Note: the PDK is modified. The flow below ran on IHP SG13G2 with a modified .lib file, in which the cells' delays, pin capacitances and power were randomly rescaled. The results are therefore not those of the original IHP SG13G2. The other PDK files (.lef, .gds, wire RC) are unchanged.

### src/rtl/vip_sched_pkg.sv
// rtl/vip_sched_pkg.sv - shared types and defaults for the dual-frame scheduler
package vip_sched_pkg;

  typedef enum logic [1:0] {
    WAIT_CTRL = 2'd0,
    CTRL      = 2'd1,
    RUN       = 2'd2,
    DROP      = 2'd3
  } sched_state_t;

  localparam logic [15:0] DEF_WIDTH  = 16'd640;
  localparam logic [15:0] DEF_HEIGHT = 16'd480;

  typedef struct packed {
    logic [15:0] width;
    logic [15:0] height;
  } dims_t;

  function automatic logic has_zero_dim(dims_t d);
    return (d.width == 16'd0) || (d.height == 16'd0);
  endfunction

endpackage

### src/rtl/vip_beat_counter.sv
// rtl/vip_beat_counter.sv - beat counter against a loaded terminal count
module vip_beat_counter #(
  parameter int CNT_W = 32
) (
  input  logic             clk,
  input  logic             rst,
  input  logic             clr,
  input  logic             inc,
  input  logic [CNT_W-1:0] total,
  output logic             last,
  output logic             done
);

  logic [CNT_W-1:0] cnt;

  always_ff @(posedge clk or posedge rst) begin
    if (rst) begin
      cnt <= '0;
    end else if (clr) begin
      cnt <= '0;
    end else if (inc) begin
      cnt <= cnt + CNT_W'(1);
    end
  end

  assign last = (cnt == total - CNT_W'(1));
  assign done = (cnt >= total);

endmodule

### src/rtl/vip_dual_frame_scheduler.sv
// rtl/vip_dual_frame_scheduler.sv - pairs A/B control packets and sequences encoder send, run and drop
module vip_dual_frame_scheduler #(
  parameter logic [15:0] DEF_WIDTH  = vip_sched_pkg::DEF_WIDTH,
  parameter logic [15:0] DEF_HEIGHT = vip_sched_pkg::DEF_HEIGHT,
  parameter int          CNT_W      = 32,
  parameter int          ERR_W      = 8
) (
  input  logic             clk,
  input  logic             rst,
  input  logic             a_ctrl_valid,
  input  logic [15:0]      a_width,
  input  logic [15:0]      a_height,
  input  logic             a_vid_valid,
  input  logic             b_ctrl_valid,
  input  logic [15:0]      b_width,
  input  logic [15:0]      b_height,
  input  logic             b_vid_valid,
  input  logic             pair_fire,
  input  logic             enc_busy,
  output logic             run_en,
  output logic             drop_a,
  output logic             drop_b,
  output logic             enc_ctrl_send,
  output logic [15:0]      enc_width,
  output logic [15:0]      enc_height,
  output logic             frame_done,
  output logic [ERR_W-1:0] mismatch_cnt
);
  import vip_sched_pkg::*;

  sched_state_t     state, state_d;
  dims_t            pend_a, pend_b, frm_a, frm_b;
  logic             got_a, got_b, sent_valid;
  logic             clear_flags, latch_frame, mm_inc, do_send;
  logic [CNT_W-1:0] total_a, total_b;
  logic             run_last, run_done, run_inc;
  logic             da_last, da_done, da_inc, da_fin;
  logic             db_last, db_done, db_inc, db_fin;

  assign total_a = CNT_W'(frm_a.width) * CNT_W'(frm_a.height);
  assign total_b = CNT_W'(frm_b.width) * CNT_W'(frm_b.height);

  assign run_en     = (state == RUN);
  assign run_inc    = run_en && pair_fire && !run_done;
  assign frame_done = run_inc && run_last;

  assign drop_a = (state == DROP) && !da_done;
  assign drop_b = (state == DROP) && !db_done;
  assign da_inc = drop_a && a_vid_valid;
  assign db_inc = drop_b && b_vid_valid;
  // A side is finished once its final beat is being consumed or already was.
  assign da_fin = da_done || (da_last && da_inc);
  assign db_fin = db_done || (db_last && db_inc);

  vip_beat_counter #(.CNT_W(CNT_W)) u_run_cnt (
    .clk(clk), .rst(rst), .clr(state != RUN), .inc(run_inc),
    .total(total_a), .last(run_last), .done(run_done)
  );

  vip_beat_counter #(.CNT_W(CNT_W)) u_drop_a_cnt (
    .clk(clk), .rst(rst), .clr(state != DROP), .inc(da_inc),
    .total(total_a), .last(da_last), .done(da_done)
  );

  vip_beat_counter #(.CNT_W(CNT_W)) u_drop_b_cnt (
    .clk(clk), .rst(rst), .clr(state != DROP), .inc(db_inc),
    .total(total_b), .last(db_last), .done(db_done)
  );

  always_comb begin
    state_d     = state;
    clear_flags = 1'b0;
    latch_frame = 1'b0;
    mm_inc      = 1'b0;
    do_send     = 1'b0;
    case (state)
      WAIT_CTRL: begin
        if (got_a && got_b) begin
          clear_flags = 1'b1;
          if (!has_zero_dim(pend_a) && !has_zero_dim(pend_b)) begin
            latch_frame = 1'b1;
            if (pend_a == pend_b) begin
              state_d = CTRL;
            end else begin
              state_d = DROP;
              mm_inc  = 1'b1;
            end
          end
        end
      end
      CTRL: begin
        if (sent_valid && frm_a.width == enc_width && frm_a.height == enc_height) begin
          state_d = RUN;
        end else if (!enc_busy) begin
          do_send = 1'b1;
          state_d = RUN;
        end
      end
      RUN: begin
        if (frame_done) state_d = WAIT_CTRL;
      end
      DROP: begin
        if (da_fin && db_fin) state_d = WAIT_CTRL;
      end
      default: state_d = WAIT_CTRL;
    endcase
  end

  always_ff @(posedge clk or posedge rst) begin
    if (rst) begin
      state         <= WAIT_CTRL;
      pend_a        <= '0;
      pend_b        <= '0;
      frm_a         <= '0;
      frm_b         <= '0;
      got_a         <= 1'b0;
      got_b         <= 1'b0;
      sent_valid    <= 1'b0;
      enc_ctrl_send <= 1'b0;
      enc_width     <= DEF_WIDTH;
      enc_height    <= DEF_HEIGHT;
      mismatch_cnt  <= '0;
    end else begin
      state         <= state_d;
      enc_ctrl_send <= do_send;
      // A fresh pulse outranks the clear so a packet arriving on the exit cycle is kept.
      if (a_ctrl_valid) begin
        pend_a <= '{width: a_width, height: a_height};
        got_a  <= 1'b1;
      end else if (clear_flags) begin
        got_a <= 1'b0;
      end
      if (b_ctrl_valid) begin
        pend_b <= '{width: b_width, height: b_height};
        got_b  <= 1'b1;
      end else if (clear_flags) begin
        got_b <= 1'b0;
      end
      if (latch_frame) begin
        frm_a <= pend_a;
        frm_b <= pend_b;
      end
      if (do_send) begin
        enc_width  <= frm_a.width;
        enc_height <= frm_a.height;
        sent_valid <= 1'b1;
      end
      if (mm_inc && mismatch_cnt != {ERR_W{1'b1}}) begin
        mismatch_cnt <= mismatch_cnt + ERR_W'(1);
      end
    end
  end

endmodule

### config.mk
export PLATFORM = ihp-sg13g2
export DESIGN_NAME = vip_dual_frame_scheduler
export DESIGN_NICKNAME = d
export VERILOG_FILES = /design/src/rtl/vip_sched_pkg.sv /design/src/rtl/vip_beat_counter.sv /design/src/rtl/vip_dual_frame_scheduler.sv
export SDC_FILE = /design/constraint.sdc
export NUM_CORES = 2
export LEC_CHECK = 0
export ABC_AREA = 0
export CAP_MARGIN = 15
export CORE_ASPECT_RATIO = 0.5
export CORE_MARGIN = 20
export CORE_UTILIZATION = 23
export CTS_BUF_LIST = sg13g2_buf_16
export CTS_CLUSTER_SIZE = 8
export DETAILED_ROUTE_END_ITERATION = 12
export DONT_BUFFER_PORTS = 1
export GPL_TIMING_DRIVEN = 1
export LIB_FILES = /design/modified/sg13g2_stdcell_typ_1p20V_25C.lib
export REMOVE_ABC_BUFFERS = 1
export SETUP_SLACK_MARGIN = 0.2
export SLEW_MARGIN = 20
export SYNTH_ARGS = -nofsm -noshare
export SYNTH_HDL_FRONTEND = slang
export SYNTH_SLANG_ARGS = --single-unit
### constraint.sdc
create_clock -name clk -period 11.8 [get_ports clk]
set_clock_uncertainty 0.1 [all_clocks]
set_input_delay 0.59 -clock clk [delete_from_list [all_inputs] [get_ports clk]]
set_output_delay 0.59 -clock clk [all_outputs]
set_load 0.05 [all_outputs]
### ihp-sg13g2_excerpts/config.mk
# Excerpt of ihp-sg13g2/config.mk
# The design's config.mk overrides what is set with ?=.
export DONT_USE_CELLS += \
sg13g2_lgcp_1 \
sg13g2_sighold \
sg13g2_slgcp_1 \
sg13g2_dfrbp_2
export MIN_ROUTING_LAYER    ?= Metal2
export MAX_ROUTING_LAYER    ?= Metal5
### ihp-sg13g2_excerpts/tech.lef
# Excerpt of ihp-sg13g2/lef/sg13g2_tech.lef
LAYER Metal1
  TYPE ROUTING ;
  DIRECTION HORIZONTAL ;
  PITCH 0.42 ;
  WIDTH 0.16 ;
END Metal1
LAYER Metal2
  TYPE ROUTING ;
  DIRECTION VERTICAL ;
  PITCH 0.48 ;
  WIDTH 0.20 ;
END Metal2
LAYER Metal3
  TYPE ROUTING ;
  DIRECTION HORIZONTAL ;
  PITCH 0.42 ;
  WIDTH 0.20 ;
END Metal3
LAYER Metal4
  TYPE ROUTING ;
  DIRECTION VERTICAL ;
  PITCH 0.48 ;
  WIDTH 0.20 ;
END Metal4
LAYER Metal5
  TYPE ROUTING ;
  DIRECTION HORIZONTAL ;
  PITCH 0.42 ;
  WIDTH 0.20 ;
END Metal5
# Excerpt of ihp-sg13g2/lef/sg13g2_stdcell.lef
SITE CoreSite
  CLASS CORE ;
  SIZE 0.48 BY 3.78 ;
END CoreSite
### ihp-sg13g2_excerpts/setRC.tcl
# Excerpt of ihp-sg13g2/setRC.tcl
# kohm/um and pF/um, for estimates until the routed wires are extracted.
set_layer_rc -layer Metal2 -resistance 2.53519E-03 -capacitance 1.69121E-04
set_layer_rc -layer Metal3 -resistance 1.54329E-03 -capacitance 1.82832E-04
set_layer_rc -layer Metal4 -resistance 6.31424E-04 -capacitance 1.66454E-04
set_layer_rc -layer Metal5 -resistance 6.84051E-04 -capacitance 8.57431E-05
set_wire_rc -signal -resistance 2.07259E-03 -capacitance 1.73072E-04
set_wire_rc -clock -resistance 2.48603E-03 -capacitance 1.44812E-04
### ihp-sg13g2_excerpts/modified/cells.lib
/* Modified .lib (not the original IHP SG13G2 values) */
/* Excerpt of the modified library that the flow read. Cells: for some kinds of gate, the type with
   the most instances after synthesis. It also covers part of the worst setup path after synthesis.
   Some of that path's arcs have their delay table, with only the index points near the path's slews
   and loads. Where several tables fit an arc's edges, the slowest sets its delay; tables that set
   no delay on this path are left out. The other tables are samples, cut to their first index
   points. Everything else is left out. */
/* /design/modified/sg13g2_stdcell_typ_1p20V_25C.lib (modified) */
library (sg13g2_stdcell_typ_1p20V_25C) {
  delay_model : table_lookup;
  capacitive_load_unit (1,pf);
  leakage_power_unit : "1pW";
  time_unit : "1ns";
  voltage_unit : "1V";
  nom_voltage : 1.2;
  power_lut_template (POWER_7x7ds1) {
    variable_1 : input_transition_time;
    variable_2 : total_output_net_capacitance;
  }
  lu_table_template (TIMING_DELAY_7x7ds1) {
    variable_1 : input_net_transition;
    variable_2 : total_output_net_capacitance;
  }
  power_lut_template (passive_POWER_7x1ds1) {
    variable_1 : input_transition_time;
  }
  cell (sg13g2_a21o_1) {
    area : 12.7008;
    pin (X) {
      direction : "output";
      function : "((A1*A2)+B1)";
      timing () {
        related_pin : "B1";
        timing_sense : positive_unate;
        timing_type : combinational;
        when : "(A1 * !A2)";
        cell_fall (TIMING_DELAY_7x7ds1) {
          index_1 ("0.0186, 0.0966, 0.174");
          index_2 ("0.001, 0.0234, 0.039");
          values ( \
            "0.0658023, 0.11297, 0.139212", \
            "0.0894615, 0.136901, 0.163375", \
            "0.106695, 0.155243, 0.181858" \
          );
        }
      }
    }
    pin (A1) {
      direction : "input";
      capacitance : 0.00233712;
    }
    pin (A2) {
      direction : "input";
      capacitance : 0.00241431;
    }
    pin (B1) {
      direction : "input";
      capacitance : 0.0022632;
    }
  }
  cell (sg13g2_a21oi_1) {
    area : 9.072;
    cell_leakage_power : 109.898;
    pin (Y) {
      direction : "output";
      function : "!((A1*A2)+B1)";
    }
    pin (A1) {
      direction : "input";
      capacitance : 0.00259197;
    }
    pin (A2) {
      direction : "input";
      capacitance : 0.00262256;
    }
    pin (B1) {
      direction : "input";
      capacitance : 0.00247533;
    }
  }
  cell (sg13g2_and2_1) {
    area : 9.072;
    cell_leakage_power : 107.336;
    pin (X) {
      direction : "output";
      function : "(A*B)";
      timing () {
        related_pin : "A";
        timing_sense : positive_unate;
        timing_type : combinational;
        cell_rise (TIMING_DELAY_7x7ds1) {
          index_1 ("0.0966, 0.174, 0.3294");
          index_2 ("0.039, 0.0648, 0.108");
          values ( \
            "0.233059, 0.312024, 0.443642", \
            "0.257453, 0.336426, 0.468021", \
            "0.293233, 0.371799, 0.503501" \
          );
        }
      }
    }
    pin (A) {
      direction : "input";
      capacitance : 0.00236458;
    }
    pin (B) {
      direction : "input";
      capacitance : 0.00235859;
    }
  }
  cell (sg13g2_buf_1) {
    area : 7.2576;
    cell_leakage_power : 63.9839;
    pin (X) {
      direction : "output";
      function : "A";
    }
    pin (A) {
      direction : "input";
      capacitance : 0.00201442;
    }
  }
  cell (sg13g2_buf_4) {
    area : 14.5152;
    pin (X) {
      direction : "output";
      function : "A";
      timing () {
        related_pin : "A";
        timing_sense : positive_unate;
        timing_type : combinational;
        cell_fall (TIMING_DELAY_7x7ds1) {
          index_1 ("0.0186, 0.0966");
          index_2 ("0.001, 0.0936, 0.156");
          values ( \
            "0.0524535, 0.106383, 0.13613", \
            "0.0838699, 0.138646, 0.168525" \
          );
        }
      }
    }
    pin (A) {
      direction : "input";
      capacitance : 0.00329491;
    }
  }
  cell (sg13g2_dfrbpq_1) {
    area : 48.9888;
    cell_leakage_power : 301.204;
    pin (Q) {
      direction : "output";
      function : "IQ";
      timing () {
        related_pin : "CLK";
        timing_sense : non_unate;
        timing_type : rising_edge;
        cell_rise (TIMING_DELAY_7x7ds1) {
          index_1 ("0.0186, 0.0966, 0.174");
          index_2 ("0.001, 0.0234, 0.039");
          values ( \
            "0.0937872, 0.132934, 0.158923", \
            "0.11633, 0.155821, 0.18188", \
            "0.131731, 0.17115, 0.197203" \
          );
        }
      }
    }
    pin (CLK) {
      direction : "input";
      capacitance : 0.00271429;
      internal_power () {
        rise_power (passive_POWER_7x1ds1) {
          index_1 ("0.0186, 0.0966, 0.174");
          values ( \
            "0.0145818, 0.0140719, 0.0141067" \
          );
        }
      }
    }
    pin (D) {
      direction : "input";
      capacitance : 0.00139123;
    }
    pin (RESET_B) {
      direction : "input";
      capacitance : 0.00498493;
    }
    ff (IQ,IQN) {
      clear : "RESET_B'";
      clocked_on : "CLK";
      next_state : "D";
    }
  }
  cell (sg13g2_inv_1) {
    area : 5.4432;
    cell_leakage_power : 47.2524;
    pin (Y) {
      direction : "output";
      function : "!(A)";
      timing () {
        related_pin : "A";
        timing_sense : negative_unate;
        timing_type : combinational;
        cell_rise (TIMING_DELAY_7x7ds1) {
          index_1 ("0.0186, 0.0966, 0.174");
          index_2 ("0.001, 0.0234");
          values ( \
            "0.0232381, 0.0959335", \
            "0.0450117, 0.143938", \
            "0.055889, 0.181964" \
          );
        }
      }
    }
    pin (A) {
      direction : "input";
      capacitance : 0.00346961;
    }
  }
  cell (sg13g2_mux2_1) {
    area : 18.144;
    cell_leakage_power : 179.827;
    pin (X) {
      direction : "output";
      function : "(!S*A0)+(S*A1)";
      timing () {
        related_pin : "A0";
        timing_sense : positive_unate;
        timing_type : combinational;
        cell_fall (TIMING_DELAY_7x7ds1) {
          index_1 ("0.0186, 0.0966");
          index_2 ("0.001, 0.0234, 0.039");
          values ( \
            "0.0874669, 0.154454, 0.188184", \
            "0.115905, 0.183874, 0.217771" \
          );
        }
      }
    }
    pin (A0) {
      direction : "input";
      capacitance : 0.00266933;
    }
    pin (A1) {
      direction : "input";
      capacitance : 0.00276923;
    }
    pin (S) {
      direction : "input";
      capacitance : 0.0048483;
    }
  }
  cell (sg13g2_nand2_1) {
    area : 7.2576;
    cell_leakage_power : 74.746;
    pin (Y) {
      direction : "output";
      function : "!(A*B)";
      timing () {
        related_pin : "B";
        timing_sense : negative_unate;
        timing_type : combinational;
        cell_fall (TIMING_DELAY_7x7ds1) {
          index_1 ("0.0186, 0.0966");
          index_2 ("0.001, 0.0234");
          values ( \
            "0.0389176, 0.142274", \
            "0.0662608, 0.183217" \
          );
        }
      }
      internal_power () {
        related_pin : "B";
        rise_power (POWER_7x7ds1) {
          index_1 ("0.0186, 0.0966");
          index_2 ("0.001, 0.0234");
          values ( \
            "0.00172634, 0.00185691", \
            "0.00159133, 0.00173643" \
          );
        }
      }
    }
    pin (A) {
      direction : "input";
      capacitance : 0.00279935;
    }
    pin (B) {
      direction : "input";
      capacitance : 0.00288878;
    }
  }
  cell (sg13g2_nor2_1) {
    area : 7.2576;
    cell_leakage_power : 55.5587;
    pin (Y) {
      direction : "output";
      function : "!(A+B)";
    }
    pin (A) {
      direction : "input";
      capacitance : 0.00374004;
    }
    pin (B) {
      direction : "input";
      capacitance : 0.00359044;
    }
  }
  cell (sg13g2_nor3_2) {
    area : 16.3296;
    pin (Y) {
      direction : "output";
      function : "!(A+B+C)";
      timing () {
        related_pin : "A";
        timing_sense : negative_unate;
        timing_type : combinational;
        cell_rise (TIMING_DELAY_7x7ds1) {
          index_1 ("0.0186, 0.0966, 0.174");
          index_2 ("0.001, 0.0468");
          values ( \
            "0.0628384, 0.247062", \
            "0.0854014, 0.271684", \
            "0.0987975, 0.291247" \
          );
        }
      }
    }
    pin (A) {
      direction : "input";
      capacitance : 0.00708442;
    }
    pin (B) {
      direction : "input";
      capacitance : 0.00707471;
    }
    pin (C) {
      direction : "input";
      capacitance : 0.00685338;
    }
  }
  cell (sg13g2_o21ai_1) {
    area : 9.072;
    cell_leakage_power : 68.3856;
    pin (Y) {
      direction : "output";
      function : "!((A1+A2)*B1)";
      timing () {
        related_pin : "A2";
        timing_sense : negative_unate;
        timing_type : combinational;
        cell_rise (TIMING_DELAY_7x7ds1) {
          index_1 ("0.0186, 0.0966, 0.174");
          index_2 ("0.001, 0.0234");
          values ( \
            "0.061408, 0.227182", \
            "0.0922923, 0.264592", \
            "0.113969, 0.301135" \
          );
        }
      }
    }
    pin (A1) {
      direction : "input";
      capacitance : 0.00418072;
    }
    pin (A2) {
      direction : "input";
      capacitance : 0.00414234;
    }
    pin (B1) {
      direction : "input";
      capacitance : 0.00397994;
    }
  }
  cell (sg13g2_or2_1) {
    area : 9.072;
    cell_leakage_power : 102.257;
    pin (X) {
      direction : "output";
      function : "(A+B)";
      timing () {
        related_pin : "A";
        timing_sense : positive_unate;
        timing_type : combinational;
        cell_rise (TIMING_DELAY_7x7ds1) {
          index_1 ("0.0186, 0.0966, 0.174");
          index_2 ("0.001, 0.0234");
          values ( \
            "0.0394567, 0.0856387", \
            "0.0654713, 0.11202", \
            "0.0822479, 0.129405" \
          );
        }
      }
    }
    pin (A) {
      direction : "input";
      capacitance : 0.002765;
    }
    pin (B) {
      direction : "input";
      capacitance : 0.00257277;
    }
  }
  cell (sg13g2_xnor2_1) {
    area : 14.5152;
    cell_leakage_power : 173.343;
    pin (Y) {
      direction : "output";
      function : "!(A^B)";
      timing () {
        related_pin : "B";
        timing_sense : non_unate;
        timing_type : combinational;
        cell_fall (TIMING_DELAY_7x7ds1) {
          index_1 ("0.0186, 0.0966");
          index_2 ("0.001, 0.0234");
          values ( \
            "0.0438053, 0.143899", \
            "0.0709071, 0.182245" \
          );
        }
      }
      internal_power () {
        related_pin : "B";
        rise_power (POWER_7x7ds1) {
          index_1 ("0.0186, 0.0966, 0.174");
          index_2 ("0.001, 0.0234");
          values ( \
            "0.0129661, 0.0129122", \
            "0.0124165, 0.0126734", \
            "0.0124256, 0.0126962" \
          );
        }
      }
    }
    pin (A) {
      direction : "input";
      capacitance : 0.00489096;
    }
    pin (B) {
      direction : "input";
      capacitance : 0.00442683;
    }
  }
}
# results with the modified .lib
The excerpt's cells in the synthesized netlist.
Instances and area: nand2_1 (count 889, area of all instances 6452.0 µm²); xnor2_1 (count 828, area of all instances 12018.6 µm²); o21ai_1 (count 551, area of all instances 4998.7 µm²); buf_1 (count 546, area of all instances 3962.6 µm²); nor2_1 (count 450, area of all instances 3265.9 µm²); a21oi_1 (count 375, area of all instances 3402.0 µm²); dfrbpq_1 (count 270, area of all instances 13227.0 µm²); inv_1 (count 232, area of all instances 1262.8 µm²); and2_1 (count 203, area of all instances 1841.6 µm²); mux2_1 (count 201, area of all instances 3646.9 µm²); or2_1 (count 162, area of all instances 1469.7 µm²); a21o_1 (count 144, area of all instances 1828.9 µm²); buf_4 (count 81, area of all instances 1175.7 µm²); nor3_2 (count 9, area of all instances 147.0 µm²); other types (24) (count 1633, area of all instances 19218.7 µm²); all cells (count 6574, area of all instances 77918.1 µm²).

Worst setup path after synthesis, arc by arc. No wires, ideal clock.

Path kind: register to output. Launch clock arrival: 0.0000 ns.

Arc by arc: dfrbpq_1 (pins CLK -> Q, edge in and out rise -> rise, slew at the input 0.0000 ns, load 0.0078 pF, cell delay 0.1002 ns); buf_8 (pins A -> X, edge in and out rise -> rise, slew at the input 0.0258 ns, load 0.0303 pF, cell delay 0.0595 ns); nand2_1 (pins B -> Y, edge in and out rise -> fall, slew at the input 0.0242 ns, load 0.0049 pF, cell delay 0.0592 ns); xor2_1 (pins A -> X, edge in and out fall -> rise, slew at the input 0.0455 ns, load 0.0090 pF, cell delay 0.1220 ns); xor2_1 (pins B -> X, edge in and out rise -> rise, slew at the input 0.1082 ns, load 0.0034 pF, cell delay 0.1298 ns); buf_4 (pins A -> X, edge in and out rise -> rise, slew at the input 0.0651 ns, load 0.0219 pF, cell delay 0.0949 ns); xnor2_1 (pins B -> Y, edge in and out rise -> rise, slew at the input 0.0342 ns, load 0.0024 pF, cell delay 0.0826 ns); buf_2 (pins A -> X, edge in and out rise -> rise, slew at the input 0.0608 ns, load 0.0196 pF, cell delay 0.0882 ns); xnor2_1 (pins B -> Y, edge in and out rise -> rise, slew at the input 0.0440 ns, load 0.0196 pF, cell delay 0.1772 ns); mux2_1 (pins S -> X, edge in and out rise -> fall, slew at the input 0.1999 ns, load 0.0023 pF, cell delay 0.1819 ns); buf_2 (pins A -> X, edge in and out fall -> fall, slew at the input 0.0300 ns, load 0.0275 pF, cell delay 0.0857 ns); nor3_2 (pins A -> Y, edge in and out fall -> rise, slew at the input 0.0456 ns, load 0.0233 pF, cell delay 0.1605 ns); [20 not listed]; buf_4 (pins A -> X, edge in and out fall -> fall, slew at the input 0.0848 ns, load 0.0226 pF, cell delay 0.0919 ns); a21o_1 (pins B1 -> X, edge in and out fall -> fall, slew at the input 0.0287 ns, load 0.0032 pF, cell delay 0.0734 ns); buf_4 (pins A -> X, edge in and out fall -> fall, slew at the input 0.0206 ns, load 0.0119 pF, cell delay 0.0596 ns); nor4_2 (pins C -> Y, edge in and out fall -> rise, slew at the input 0.0205 ns, load 0.0220 pF, cell delay 0.1962 ns); and2_1 (pins B -> X, edge in and out rise -> rise, slew at the input 0.2247 ns, load 0.0024 pF, cell delay 0.1509 ns); buf_2 (pins A -> X, edge in and out rise -> rise, slew at the input 0.0324 ns, load 0.0102 pF, cell delay 0.0645 ns); xnor2_1 (pins B -> Y, edge in and out rise -> fall, slew at the input 0.0279 ns, load 0.0074 pF, cell delay 0.0760 ns); o21ai_1 (pins A2 -> Y, edge in and out fall -> rise, slew at the input 0.0680 ns, load 0.0030 pF, cell delay 0.0962 ns); nand2_1 (pins B -> Y, edge in and out rise -> fall, slew at the input 0.0771 ns, load 0.0026 pF, cell delay 0.0677 ns); mux2_1 (pins A0 -> X, edge in and out fall -> fall, slew at the input 0.0403 ns, load 0.0037 pF, cell delay 0.1036 ns); nor3_1 (pins B -> Y, edge in and out fall -> rise, slew at the input 0.0339 ns, load 0.0049 pF, cell delay 0.0999 ns); and2_1 (pins A -> X, edge in and out rise -> rise, slew at the input 0.0994 ns, load 0.0500 pF, cell delay 0.2676 ns).

Data arrival time: 4.6001 ns. Required time: 11.1100 ns. Setup slack: 6.5099 ns.

# results with the modified .lib
==> impl_metrics.tcl <==
set metrics [dict create \
    htreeDepth 3 \
    tns_ps 0 \
    num-nets-final 6235 \
    syn_avg_cell_area_um2 11.9 \
    max_freq_ghz 0.136 \
    layout_commonest_cell "nand2_1" \
    drv_cap 0 \
    min_period_over_period 0.625 \
    ys.flop_type "dfrbpq_1" \
    ys_types 38 \
    area_growth_pct -3.68 \
    leakage_nw 11600 \
    min_path_type "reg -> reg" \
    antenna_found_initial 1 \
    max_slew.worst_pin.slew_ps 571 \
    drtAntennaViolNets 0 \
    grt_start_max_net_pins 34 \
    via_per_inst 6.67 \
    fin_cells 6168 \
    start_util 0.232 \
    dieArea_um2 390000 \
    r2r-end "u_drop_a_cnt.cnt[9]" \
    cts_setup_buffers 0 \
    endpoint_kind "output port" \
    vias 41200 \
    power.density_nw_per_um2 39.3 \
    grt.overflow.total 0 \
    wl_um 170000 \
    cts_hold_buf 0 \
    reg2reg_depth 34 \
    dpl.hpwl_um 140000 \
    die_h_um 452 \
    diodes 0 \
    cp.required_ps 11110 \
    drc_errors 0 \
    portBuffers 0 \
    drive_gt1_frac 0.0156 \
    irDropWorstVdd_mv 1.74 \
    core_um2 336000 \
    firstDrtPassIters 5 \
    yosys_warnings 1 \
    seq_area_frac_synth 0.170 \
    synthCells 6574 \
    first_iter_violations 2425 \
    rsz0062_at_grt "false" \
    hold_start "sent_valid" \
    dp_worst_setup_slack_ps 4750 \
    wl_per_cell_um 27.6 \
    slew_viol_final 0 \
    die_w_um 863 \
    worstSetupPathType "reg -> out" \
    whs_path_depth 1 \
    post-route-min-period_ps 7380 \
    grt_pass1_vias 38900 \
    track_usage 0.0541 \
    cp-start-kind "flip-flop" \
    final_cell_mix "nand2_1 (889), xnor2_1 (828), o21ai_1 (551), nor2_1 (450), a21oi_1 (375)" \
    cts_sinks 270 \
    cts_made_buffers 43 \
    crit_arrival_ps 6690 \
    clk_latency_ps 240 \
    max_stage_delay_ps 440 \
    crit_path_max_fanout 8 \
    setup_ws_ps 4420 \
    gp_congestion 0.473 \
    root_buffer "buf_16" \
    holdPathEnd "sent_valid" \
    hold_viol 0 \
    io_pins 117 \
    dp_cells 6118 \
    path_clk_slew_ps 30 \
    cts_buffer_depth 3 \
    taps 0 \
    crit_path_frequent_cell "xnor2_1" \
    syn_area_um2 77900 \
    timing.slew.headroom 0.772 \
    drv_fanout 0 \
    cts_resized 0 \
    n_fill_cell 23800 \
    reg2reg_slack_ps 4960 \
    outcome "finished, final reports clean" \
    cts_tree "done" \
    grt_pass1_wl_um 260000 \
    critPathSlowestCell "xnor2_1" \
    ys_ff_latch 270 \
    rows 108 \
    setup-violations-final 0 \
    r2r_start "frm_a[18]" \
]
==> registers in the layout (all words and copies together), names as in the netlist, 16 cells and up <==
| signal | flops |
|---|---|
| frm_a | 32 |
| frm_b | 32 |
| pend_a | 32 |
| pend_b | 32 |
| u_drop_a_cnt.cnt | 32 |
| u_drop_b_cnt.cnt | 32 |
| u_run_cnt.cnt | 32 |
| enc_height | 16 |
| enc_width | 16 |
==> metal layers <==
metal	routed length [um]	up-vias	track usage
Metal5	140	-	0
Metal4	7660	17	0.00156
Metal3	73200	1099	0.0850
Metal2	89300	19000	0.135
Metal1	-	21000	-
==> synthesized netlist by cell type (all sizes together) (21+ instances only) <==
cell    number  area [um^2]
nand4      140         1520
nand2b     134         1230
xnor2      828        12000
xor2       289         4190
and3        55          699
a21oi      380         3470
nor3       134         1280
nand3      176         1600
o21ai      551         5000
a221oi      85         1230
nor4        86         1050
and4        21          305
nand2      903         6600
dfrbpq     270        13200
or3         48          610
nor2       453         3300
nand3b      32          406
and2       204         1850
a22oi      130         1410
or2        162         1470
buf        815         7700
nor2b       86          780
mux2       201         3650
a21o       144         1830
inv        232         1260
==> power breakdown <==
part | total [W] | switching, W | internal [W]
combinational | 0.0000494 | 0.0000213 | 0.0000275
sequential | 0.00169 | 0.0000299 | 0.00166
clock | 0.00122 | 0.000305 | 0.000901
total | 0.00295 | 0.000356 | 0.00258
==> cells by family (layout without fill, tap and decap cells) <==
kind of cell    after synthesis  after routing  share of synthesized area
flops                       270            270                      0.170
mux                         201            201                     0.0468
compound gates             1290           1290                      0.166
buf+inv                    1047            641                      0.115
simple gates               2649           2649                      0.294
xor+xnor                   1117           1117                      0.208
==> per-stage QoR <==
step	util	power [W]	hold slack [ps]	area, um^2
2_1_floorplan	-	0.00174	72.7	70200
3_3_place_gp	0.217	0.00174	85.4	72800
3_5_place_dp	0.217	0.00175	85.3	72800
4_1_cts	0.223	0.00294	90.1	75100
5_1_grt	0.223	0.00298	94.6	75100
6_report	0.223	0.00295	87.9	75100
==> area by class of cell <==
class                      count  area, um^2  share of cell area
timing repair buffer         359        2610              0.0347
clock buffer                  49        2220              0.0296
inverter                     232        1260              0.0168
clock inverter                 1        7.26           0.0000967
multi-input combinational   5257       55700               0.743
sequential                   270       13200               0.176
==> worst max-delay path by stage <==
stage | slack, ps | from | endpoint | cells past startpoint
floorplan | 5910 | frm_a[17] | frame_done | 29
global placement | 4910 | frm_a[18] | frame_done | 31
detailed placement | 4750 | frm_a[18] | frame_done | 31
CTS | 4370 | frm_a[18] | frame_done | 31
global route | 3800 | frm_a[18] | frame_done | 31
finish | 4420 | frm_a[18] | frame_done | 31
==> critical path: cells and delay by family (launching register included) <==
kind	cells	cell delay, ps
simple gates	16	3280
buf+inv	2	320
xor+xnor	7	1770
mux	2	310
compound gates	4	610
flops	1	140
Note: power is estimated with default switching activity, not from simulation.
